--- config.mk ---
export PLATFORM = ihp-sg13g2
export DESIGN_NAME = magnetron_sched
export DESIGN_NICKNAME = d
export VERILOG_FILES = /design/src/rtl/ctrl_microondas_pkg.sv /design/src/rtl/magnetron_sched_tick_gen.sv /design/src/rtl/magnetron_sched.sv
export SDC_FILE = /design/constraint.sdc
export NUM_CORES = 1
export LEC_CHECK = 0
export ABC_AREA = 1
export BUFFER_PORTS_ARGS = -buffer_cell sg13g2_buf_2
export CAP_MARGIN = 20
export CORE_MARGIN = 20
export CORE_UTILIZATION = 65
export CTS_CLUSTER_DIAMETER = 60
export DETAILED_ROUTE_END_ITERATION = 10
export PLACE_DENSITY = 0.88
export SETUP_SLACK_MARGIN = 0.05
export SLEW_MARGIN = 15
export SYNTH_ARGS = -nofsm -noshare
export SYNTH_HDL_FRONTEND = slang
export SYNTH_HIERARCHICAL = 1
export SYNTH_SLANG_ARGS = --single-unit
--- constraint.sdc ---
create_clock -name clock -period 5.1 [get_ports clock]
set_clock_uncertainty 0.15 [all_clocks]
set_input_delay 1.02 -clock clock [delete_from_list [all_inputs] [get_ports clock]]
set_output_delay 1.02 -clock clock [all_outputs]
set_load 0.01 [all_outputs]
--- src/rtl/ctrl_microondas_pkg.sv ---
// ----------------------------------------------------------------------------
// ctrl_microondas_pkg: scheduler state encoding and power-to-duty mapping.
// Rev 1.0
// ----------------------------------------------------------------------------
`default_nettype none

package ctrl_microondas_pkg;

  typedef logic [2:0] sched_state_t;

  localparam sched_state_t ST_IDLE = 3'd0;
  localparam sched_state_t ST_HEAT = 3'd1;
  localparam sched_state_t ST_HOLD = 3'd2;
  localparam sched_state_t ST_BEEP = 3'd3;

  localparam int ON_SECS_LOW = 3;
  localparam int ON_SECS_MED = 6;

  // The top power level keeps the magnetron on for the whole window.
  function automatic int on_secs_for(input logic [1:0] pot, input int window_s);
    case (pot)
      2'd0:    return 0;
      2'd1:    return ON_SECS_LOW;
      2'd2:    return ON_SECS_MED;
      default: return window_s;
    endcase
  endfunction

endpackage

`default_nettype wire

--- src/rtl/magnetron_sched_tick_gen.sv ---
// ----------------------------------------------------------------------------
// magnetron_sched_tick_gen: half-second / one-second tick prescaler.
// Rev 1.0
// ----------------------------------------------------------------------------
`default_nettype none

module magnetron_sched_tick_gen #(
  parameter int HALF_CYCLES = 50_000_000
) (
  input  logic clock,
  input  logic reset,
  input  logic en,
  input  logic clr,
  output logic tick_half,
  output logic tick_sec
);

  localparam int PRE_W = $clog2(HALF_CYCLES + 1);

  logic [PRE_W-1:0] pre_cnt;
  logic             second_half;

  assign tick_half = en & (pre_cnt == PRE_W'(HALF_CYCLES - 1));
  assign tick_sec  = tick_half & second_half;

  always_ff @(posedge clock or negedge reset) begin
    if (!reset) begin
      pre_cnt     <= '0;
      second_half <= 1'b0;
    end else if (clr) begin
      pre_cnt     <= '0;
      second_half <= 1'b0;
    end else if (en) begin
      pre_cnt <= tick_half ? '0 : pre_cnt + 1'b1;
      if (tick_half) begin
        second_half <= ~second_half;
      end
    end
  end

endmodule

`default_nettype wire

--- src/rtl/magnetron_sched.sv ---
// ----------------------------------------------------------------------------
// magnetron_sched: magnetron duty slicing, turntable, lamp, fan run-on, buzzer.
// Rev 1.0
// ----------------------------------------------------------------------------
`default_nettype none

module magnetron_sched
  import ctrl_microondas_pkg::*;
#(
  parameter int CLK_HZ      = 100_000_000,
  parameter int WINDOW_S    = 10,
  parameter int FAN_RUNON_S = 5,
  parameter int BEEP_COUNT  = 3
) (
  input  logic       clock,
  input  logic       reset,
  input  logic       cooking,
  input  logic       paused,
  input  logic       porta,
  input  logic [1:0] potencia,
  input  logic       done,
  output logic       magnetron,
  output logic       turntable,
  output logic       lamp,
  output logic       fan,
  output logic       buzzer,
  output logic [2:0] sched_state
);

  localparam int WIN_W  = $clog2(WINDOW_S + 1);
  localparam int RUN_W  = $clog2(FAN_RUNON_S + 1);
  localparam int BEEP_W = $clog2(2 * BEEP_COUNT + 1);

  sched_state_t      state;
  sched_state_t      state_nxt;
  logic [WIN_W-1:0]  win_cnt;
  logic [WIN_W-1:0]  on_secs;
  logic [RUN_W-1:0]  runon_cnt;
  logic [BEEP_W-1:0] beep_cnt;
  logic              cooking_d;
  logic              cook_rise;
  logic              tick_half;
  logic              tick_sec;
  logic              pre_en;
  logic              pre_clr;
  logic              win_clr;
  logic              beep_clr;
  logic              runon_load;
  logic              runon_clr;

  assign cook_rise = cooking & ~cooking_d;
  assign pre_en    = (state == ST_HEAT) | (state == ST_BEEP) | (runon_cnt != '0);

  magnetron_sched_tick_gen #(
    .HALF_CYCLES (CLK_HZ / 2)
  ) u_tick_gen (
    .clock     (clock),
    .reset     (reset),
    .en        (pre_en),
    .clr       (pre_clr),
    .tick_half (tick_half),
    .tick_sec  (tick_sec)
  );

  // done outranks every other request so a finished cook always beeps.
  always_comb begin
    state_nxt  = state;
    pre_clr    = 1'b0;
    win_clr    = 1'b0;
    beep_clr   = 1'b0;
    runon_load = 1'b0;
    runon_clr  = 1'b0;
    case (state)
      ST_IDLE: begin
        if (done) begin
          state_nxt = ST_BEEP;
          pre_clr   = 1'b1;
          beep_clr  = 1'b1;
        end else if (cooking & ~porta) begin
          state_nxt = ST_HEAT;
          pre_clr   = 1'b1;
          win_clr   = 1'b1;
          runon_clr = 1'b1;
        end
      end
      ST_HEAT, ST_HOLD: begin
        if (done) begin
          state_nxt  = ST_BEEP;
          pre_clr    = 1'b1;
          beep_clr   = 1'b1;
          runon_load = 1'b1;
        end else if (~cooking) begin
          state_nxt  = ST_IDLE;
          runon_load = 1'b1;
        end else if ((state == ST_HEAT) && (porta | paused)) begin
          state_nxt = ST_HOLD;
        end else if ((state == ST_HOLD) && ~paused && ~porta) begin
          state_nxt = ST_HEAT;
        end
      end
      ST_BEEP: begin
        if (cook_rise & ~porta) begin
          state_nxt = ST_HEAT;
          pre_clr   = 1'b1;
          win_clr   = 1'b1;
          runon_clr = 1'b1;
        end else if (tick_half && (beep_cnt == BEEP_W'(2 * BEEP_COUNT - 1))) begin
          state_nxt = ST_IDLE;
        end
      end
      default: state_nxt = ST_IDLE;
    endcase
  end

  always_ff @(posedge clock or negedge reset) begin
    if (!reset) begin
      state     <= ST_IDLE;
      win_cnt   <= '0;
      runon_cnt <= '0;
      beep_cnt  <= '0;
      cooking_d <= 1'b0;
    end else begin
      state     <= state_nxt;
      cooking_d <= cooking;

      if (win_clr) begin
        win_cnt <= '0;
      end else if ((state == ST_HEAT) && tick_sec) begin
        win_cnt <= (win_cnt == WIN_W'(WINDOW_S - 1)) ? '0 : win_cnt + 1'b1;
      end

      if (runon_load) begin
        runon_cnt <= RUN_W'(FAN_RUNON_S);
      end else if (runon_clr) begin
        runon_cnt <= '0;
      end else if (tick_sec && (runon_cnt != '0)) begin
        runon_cnt <= runon_cnt - 1'b1;
      end

      if (beep_clr) begin
        beep_cnt <= '0;
      end else if ((state == ST_BEEP) && tick_half) begin
        beep_cnt <= beep_cnt + 1'b1;
      end
    end
  end

  // Door gating stays combinational so an opened door cuts RF immediately.
  assign on_secs     = WIN_W'(on_secs_for(potencia, WINDOW_S));
  assign magnetron   = (state == ST_HEAT) & (win_cnt < on_secs) & ~porta;
  assign turntable   = (state == ST_HEAT);
  assign lamp        = porta | (state == ST_HEAT) | (state == ST_HOLD);
  assign fan         = (state == ST_HEAT) | (state == ST_HOLD) | (runon_cnt != '0);
  assign buzzer      = (state == ST_BEEP) & ~beep_cnt[0];
  assign sched_state = state;

endmodule

`default_nettype wire

Word-level counts from Yosys, hierarchy flattened:

Cells that the tools add are included.

* register bits: 41
* input bits: 8

* reduce and logical (&&, ||, !) cells: 19
* equal/unequal tests: 11
* $add $sub $neg: 4
* magnitude comparators: 1
* bitwise operators: 20
* mux-type cells: 35

Operator list (count)
* 26-bit 2-to-1 mux: 3
* 3-bit 2-to-1 mux: 13
* 26-bit by 1-bit adder with 26-bit output (second input constant): 1
* 26-bit == test (second input constant): 1
* 1-bit 2-to-1 mux: 12
* 4-bit 2-to-1 mux: 3
* 4-bit case mux with 3 select lines: 1
* 3-bit case mux with 3 select lines: 1
* 1-bit bitwise AND: 8
* 2-bit nonzero test: 4
* 1-bit logical AND: 7
* 1-bit bitwise OR: 7
* 3-bit by 2-bit == test with 1-bit output (second input constant): 2
* 3-bit nonzero test: 2
* 5-bit inequality test (second input constant): 1
* 1-bit inverter: 5
* 4-bit by 1-bit adder with 4-bit output (second input constant): 1
* 4-bit == test (second input constant): 1
* 4-bit less-than comparator: 1
* 3-bit by 1-bit adder with 3-bit output (second input constant): 1
* 3-bit by 1-bit == test with 1-bit output (second input constant): 1
* 3-bit == test (second input constant): 1
* 3-bit logical NOT: 1
* 3-bit by 1-bit inequality test with 1-bit output (second input constant): 1
* 11 further kinds: 11

Logic depth before layout (Yosys ltp):

Gate-level depths: netlist of run 1.

* depth in word-level cells: 9
* gate-level depth with buffers: 13

Cells and area by module:

The synthesis of run 1 kept the hierarchy.

Modules (own cells, without submodules)
* magnetron_sched_tick_gen: cells each 176, times used 1, area an instance 2560.1 sq um, seq. area each 1322.7 sq um
* magnetron_sched: cells each 136, times used 1, area an instance 1652.9 sq um, seq. area each 636.9 sq um

Worst setup path after synthesis of run 1:

No wires, ideal clock.

* path kind: input port to output port
* from: in porta
* to: out magnetron
* required time: 3.930 ns
* arrival: 1.340 ns
* path slack: 2.590 ns
* cell stages on the path: 3
* cells stage by stage: inv_2 > nand2_1 > nor4_1

* cells in the longest elaborated chain, start to end: 2

Ends and longest elaborated chain
* start, declared: line magnetron_sched.sv:19 `input logic porta,`
* 1-bit inverter: line magnetron_sched.sv:150 `assign magnetron = (state == ST_HEAT) & (win_cnt < on_secs) & ~porta;`
* 1-bit bitwise AND: line magnetron_sched.sv:150
* end, declared: line magnetron_sched.sv:22 `output logic magnetron,`

Every way passes these cells.

Final worst setup path of run 1:

Same ends and word-level chain as after synthesis.

==> impl_metrics.ini, run 1 <==
[global_route]
grtUsagemetal3 = 0.101
grt_pass1_vias = 1987
track_usage = 0.0688
grt_busiest_layer = Metal2
grt_pass1_wl_um = 11100
grt_start_max_net_pins = 9
overflow = 0
grt_antenna_before_repair = 0
use_metal4 = 0
grtUsagemetal2 = 0.184

[sta]
max_slew_margin = 0.882
maxSlewViolCount = 0
rsz0062_at_grt = false
worstMarginPinSlew_ps = 295
fin_tns_setup_ps = 0
period_minus_slack_ps = 2670
timing.final.crit_share = 0.523
finalHoldViolations = 0
final-setup-viol-count = 0
holdWs_ps = 148
setup_slack_ps = 2430
drv_fanout = 0
fmaxAchievable_ghz = 0.375

[floorplanning]
die_area_um2 = 14500
io_pins = 16
die_h_um = 121
rows = 20
die_width_um = 121
nWellTaps = 0
core_um2 = 6060
start_util = 0.695

[place]
hpwl_um = 5220
gp_congestion = 0.515
io_buffers = 14
place_area_um2 = 4370
pre_cts_ws_ps = 2430

[routing]
wirelength_um = 6610
viasPerCell = 6.11
drc = 0
firstDrtPassIters = 4
wl_per_cell_um = 19.5
ant_nets = 0
via_count = 2071
first_iter_violations = 130

[clock_tree]
clock_latency_ps = 230
holdBufCountCts = 0
cts_resized = 0
cts_buffer_depth = 2
cts_tree = built
clk_pin_slew_ps = 40
cts.sinks = 40
cts-buffers-inserted = 9
postCtsSetupBuffers = 0
root_buffer = buf_4
htree_levels = 3

[cells_and_area]
num-nets-final = 349
area_delta_synth_final_pct = 6.80
layout_common_cells = 57 x nand2_1, 44 x inv_1, 40 x dfrbpq_1
layout_commonest_cell = nand2_1
diodes = 0
final_area_um2 = 4500
regArea_um2 = 1960
fillCellCount = 275
multi_input_area_um2 = 1950
post-route-util = 0.743
drive_above_1_share = 0.147

[synthesis]
synth-xor-area-share = 0.0138
synth_seq_cells = 40
yosysSeqAreaShare = 0.465
yosys.area.top_type = dfrbpq_1
avgSynthCellArea_um2 = 13.5
synth_compound_area_frac = 0.0728
synth_top_area_frac = 0.465
synth.area.mux_share = 0
yosys_warnings = 4
synth_fp_nets = 320
synth_area_leaders = dfrbpq_1 47%, nand2_1 9.8%, nor3_1 6.2%
synth_comb_area_leader = simple AND/OR/NAND/NOR gates
syn_area_um2 = 4210
synth_cell_types = 30
synth_ff_type = dfrbpq_1
syn_inst = 312
synthSimpleGateAreaFrac = 0.375

[hold_path]
hold_path_class = flop to flop

[worst_setup_path]
critPathArrivalTime_ps = 1500
crit_path_max_fanout = 6
worstSetupPathType = primary input to output pin
crit_path_end_kind = output pin
setup.worst_path.start_class = primary input
worstPathRequired_ps = 3930

[power_and_ir_drop]
ir_drop_v = 0.00297
p_leak_nw = 119
powerDensity_nw_per_um2 = 190

[job]
max_cap_violations = 0

[status]
run_status = finished, final reports clean
## sequential cells by signal (all words and copies together) (netlist names)
name                    flops
beep_cnt                    3
runon_cnt                   3
sched_state                 2
u_tick_gen/pre_cnt         26
u_tick_gen/second_half      1
win_cnt                     4
cooking_d                   1
## critical path, cell delays in order
cell	delay, ps
buf_2	70
inv_2	60
nand2_1	70
nor4_1	160
buf_2	120
## through the flow
step           instances  power, mW
2_1_floorplan        312      0.657
6_report             339      0.855
4_1_cts              339      0.858
3_3_place_gp         330      0.719
3_5_place_dp         330      0.726
5_1_grt              339      0.905
## path summary, 6_finish.rpt
kind                                                          from                            endpoint  slack, ps  depth (start not counted)
worst max-delay path                                         porta                           magnetron       2430                          5
worst min-delay path            u_tick_gen/pre_cnt[19]$_DFFE_PN0P_  u_tick_gen/pre_cnt[19]$_DFFE_PN0P_        150                          2
worst max register to register            runon_cnt[1]$_DFFE_PN0P_  u_tick_gen/pre_cnt[23]$_DFFE_PN0P_       3010                         13
worst min register to register  u_tick_gen/pre_cnt[19]$_DFFE_PN0P_  u_tick_gen/pre_cnt[19]$_DFFE_PN0P_        150                          2
max in group asynchronous                                    reset  u_tick_gen/pre_cnt[24]$_DFFE_PN0P_       3400                          3
min in group asynchronous                                    reset              win_cnt[3]$_DFFE_PN0P_        870                          1
## cell usage after synthesis (all sizes together) (3+ instances only)
cell type	number
a21oi	15
buf	3
dfrbpq	40
inv	49
nand2	64
nand2b	7
nand3	15
nand4	4
nor2	45
nor2b	8
nor3	32
nor4	5
o21ai	14
xnor2	3
## metal layers
metal   wire (µm)  part of all wire  up-vias
Metal3       2860              0.43       48
Metal5          0                 0        -
Metal1          -                 -     1087
Metal4        204             0.031        0
Metal2       3540              0.54      936
## cells by family after synthesis
| logic type | after synthesis |
|---|---|
| buffers and inverters | 52 |
| and+or+nand+nor | 183 |
| DFF | 40 |
| xor gates and xnor gates | 4 |
| other | 1 |
| AOI/OAI and AO/OA | 32 |
## area by class of cell
class,instances,area share
Timing Repair Buffer,21,0.0395
Multi-Input combinational cell,219,0.432
Tie cell,1,0.00161
Inverter,49,0.0621
Clock buffer,9,0.0290
Sequential cell,40,0.435
## power by group
| group | switching (mW) | internal (mW) |
|---|---|---|
| clock | 0.0679 | 0.0646 |
| combinational | 0.148 | 0.0785 |
| sequential | 0.0233 | 0.473 |
Note: power is estimated with default switching activity, not from simulation.
==> inputs of run 2 (changes only) <==
--- a/config.mk
+++ b/config.mk
@@ -9,10 +9,10 @@
 export BUFFER_PORTS_ARGS = -buffer_cell sg13g2_buf_2
 export CAP_MARGIN = 20
 export CORE_MARGIN = 20
-export CORE_UTILIZATION = 65
+export CORE_UTILIZATION = 60
 export CTS_CLUSTER_DIAMETER = 60
 export DETAILED_ROUTE_END_ITERATION = 10
-export PLACE_DENSITY = 0.88
+export PLACE_DENSITY = 0.82
 export SETUP_SLACK_MARGIN = 0.05
 export SLEW_MARGIN = 15
 export SYNTH_ARGS = -nofsm -noshare
==> constraint.sdc (replaced) <==
create_clock -name clock -period 2.6 [get_ports clock]
set_clock_uncertainty 0.15 [all_clocks]
set_input_delay 0.52 -clock clock [delete_from_list [all_inputs] [get_ports clock]]
set_output_delay 0.52 -clock clock [all_outputs]
set_load 0.01 [all_outputs]
==> run 2 against run 1 <==
  * Die area is 5.5% higher
  * Wire length is 4.0% lower
  * Design area is 0.32% higher
  * Sequential share of layout area is 0.14 points lower
  * Core utilization is 6.2 points lower
  * Combinational power is 92% higher
  * Sequential power is 96% higher
  * Worst hold slack worse by 12 ps
  * Count of clock-buffer cells in the layout stayed put
  * Critical path type is now flop to flop
  * Critical endpoint is now runon_cnt[1]$_DFFE_PN0P_
  * Largest cell class unchanged
  * Highest routed layer unchanged
==> impl_metrics.ini, run 2 (synthesis gave the netlist of run 1 again) <==
[floorplanning]
die_width_um = 124
rows = 21
die_h_um = 124
die_area_um2 = 15300
nWellTaps = 0
start_util = 0.635
core_um2 = 6630
io_pins = 16

[clock_tree]
cts_buffer_depth = 2
clock_latency_ps = 230
cts_resized = 0
cts_tree = built
root_buffer = buf_4
cts-buffers-inserted = 9
holdBufCountCts = 0
clk_pin_slew_ps = 40
cts.sinks = 40
htree_levels = 3
postCtsSetupBuffers = 0

[routing]
wl_per_cell_um = 18.6
ant_nets = 0
via_count = 1990
firstDrtPassIters = 4
drc = 0
viasPerCell = 5.84
first_iter_violations = 64
wirelength_um = 6340

[sta]
finalHoldViolations = 0
worstMarginPinSlew_ps = 303
maxSlewViolCount = 0
final-setup-viol-count = 0
period_minus_slack_ps = 1920
fin_tns_setup_ps = 0
fmaxAchievable_ghz = 0.521
setup_slack_ps = 681
holdWs_ps = 136
timing.final.crit_share = 0.738
max_slew_margin = 0.879
drv_fanout = 0
rsz0062_at_grt = false

[worst_setup_path]
worstSetupPathType = flop to flop
crit_buf_inv = 3
max_stage_delay_ps = 290
crit_path_end_kind = flop
crit_path_max_fanout = 8
path_delay_family = simple AND/OR/NAND/NOR gates
critical_path.cell_chain = inv_4 -> nand2_1 -> inv_1 -> nor4_1 -> nand2_1 -> nor4_2 -> and2_1 -> inv_1 -> nor2_1 -> nand2_1 -> nand2b_1 -> and3_1
critPathArrivalTime_ps = 1880
crit_top_cell = nand2_1
slowest_stage = nor4_2
worstPathRequired_ps = 2560
setup.worst_path.start_class = flop

[status]
run_status = finished, final reports clean

[place]
place_area_um2 = 4380
dpl.cell_count = 332
hpwl_um = 5090
pre_cts_ws_ps = 628
gp_congestion = 0.498
io_buffers = 14

[cells_and_area]
layout_commonest_cell = nand2_1
layout_common_cells = 57 x nand2_1, 44 x inv_1, 40 x dfrbpq_1
final_cells = 341
final_area_um2 = 4510
multi_input_area_um2 = 1950
top_register = u_tick_gen/pre_cnt
fillCellCount = 357
area_delta_synth_final_pct = 7.15
post-route-util = 0.681
drive_above_1_share = 0.147
num-nets-final = 351
regArea_um2 = 1960
reg_top3 = u_tick_gen/pre_cnt: 26 flops, win_cnt: 4 flops
largest_register_ffs = 26
diodes = 0

[power_and_ir_drop]
total_power_mw = 1.67
powerDensity_nw_per_um2 = 369
ir_drop_v = 0.00344
p_leak_nw = 147

[global_route]
grt_antenna_before_repair = 0
overflow = 0
grt_pass1_vias = 1982
grt_pass1_wl_um = 11100
track_usage = 0.0621
grt_start_max_net_pins = 9

[job]
max_cap_violations = 0

[hold_path]
hold_path_class = flop to flop
run 2: cell types whose count changed in the layout (fill, tap and decap cells not counted):
cell | previous run | this run
buf_1 | 7 | 9
run 2: worst paths after layout:
check,from,endpoint,slack [ps],cells after the start
worst max-delay path,sched_state[0]$_DFFE_PN0P_,runon_cnt[1]$_DFFE_PN0P_,680,12
min in group asynchronous,reset,win_cnt[1]$_DFFE_PN0P_,370,1
worst min-delay path,u_tick_gen/pre_cnt[19]$_DFFE_PN0P_,u_tick_gen/pre_cnt[19]$_DFFE_PN0P_,140,2
worst min register to register,u_tick_gen/pre_cnt[19]$_DFFE_PN0P_,u_tick_gen/pre_cnt[19]$_DFFE_PN0P_,140,2
max in group asynchronous,reset,beep_cnt[1]$_DFFE_PN0P_,1460,3
worst max register to register,sched_state[0]$_DFFE_PN0P_,runon_cnt[1]$_DFFE_PN0P_,680,12
run 2: per-layer routing:
metal   up-vias  share of wire  track usage  wire [µm]
Metal5        -              0            0          0
Metal4        0          0.018            0        116
Metal3       34           0.44       0.0953       2810
Metal2      864           0.54        0.162       3410
Metal1     1092              -            -          -
run 2: area by class of cell:
cell class,instances,area share
clock buffers,9,0.0289
inverters,49,0.0619
multi-input cells,219,0.431
flip-flops and latches,40,0.434
tie cells,1,0.00161
repair buffers,23,0.0426
run 2: worst reg2reg max path: stages, from the launching register on:
cell      delay [ps]
dfrbpq_1         270
inv_4             60
nand2_1           60
inv_1            120
nor4_1           130
nand2_1          110
nor4_2           290
and2_1           180
inv_1             60
nor2_1           120
nand2_1          100
nand2b_1          60
and3_1           100
run 2: power breakdown:
group / internal [mW] / total [mW] / switching (mW)
registers: 0.927 / 0.971 / 0.0440
logic: 0.155 / 0.436 / 0.281
clock network: 0.127 / 0.260 / 0.134
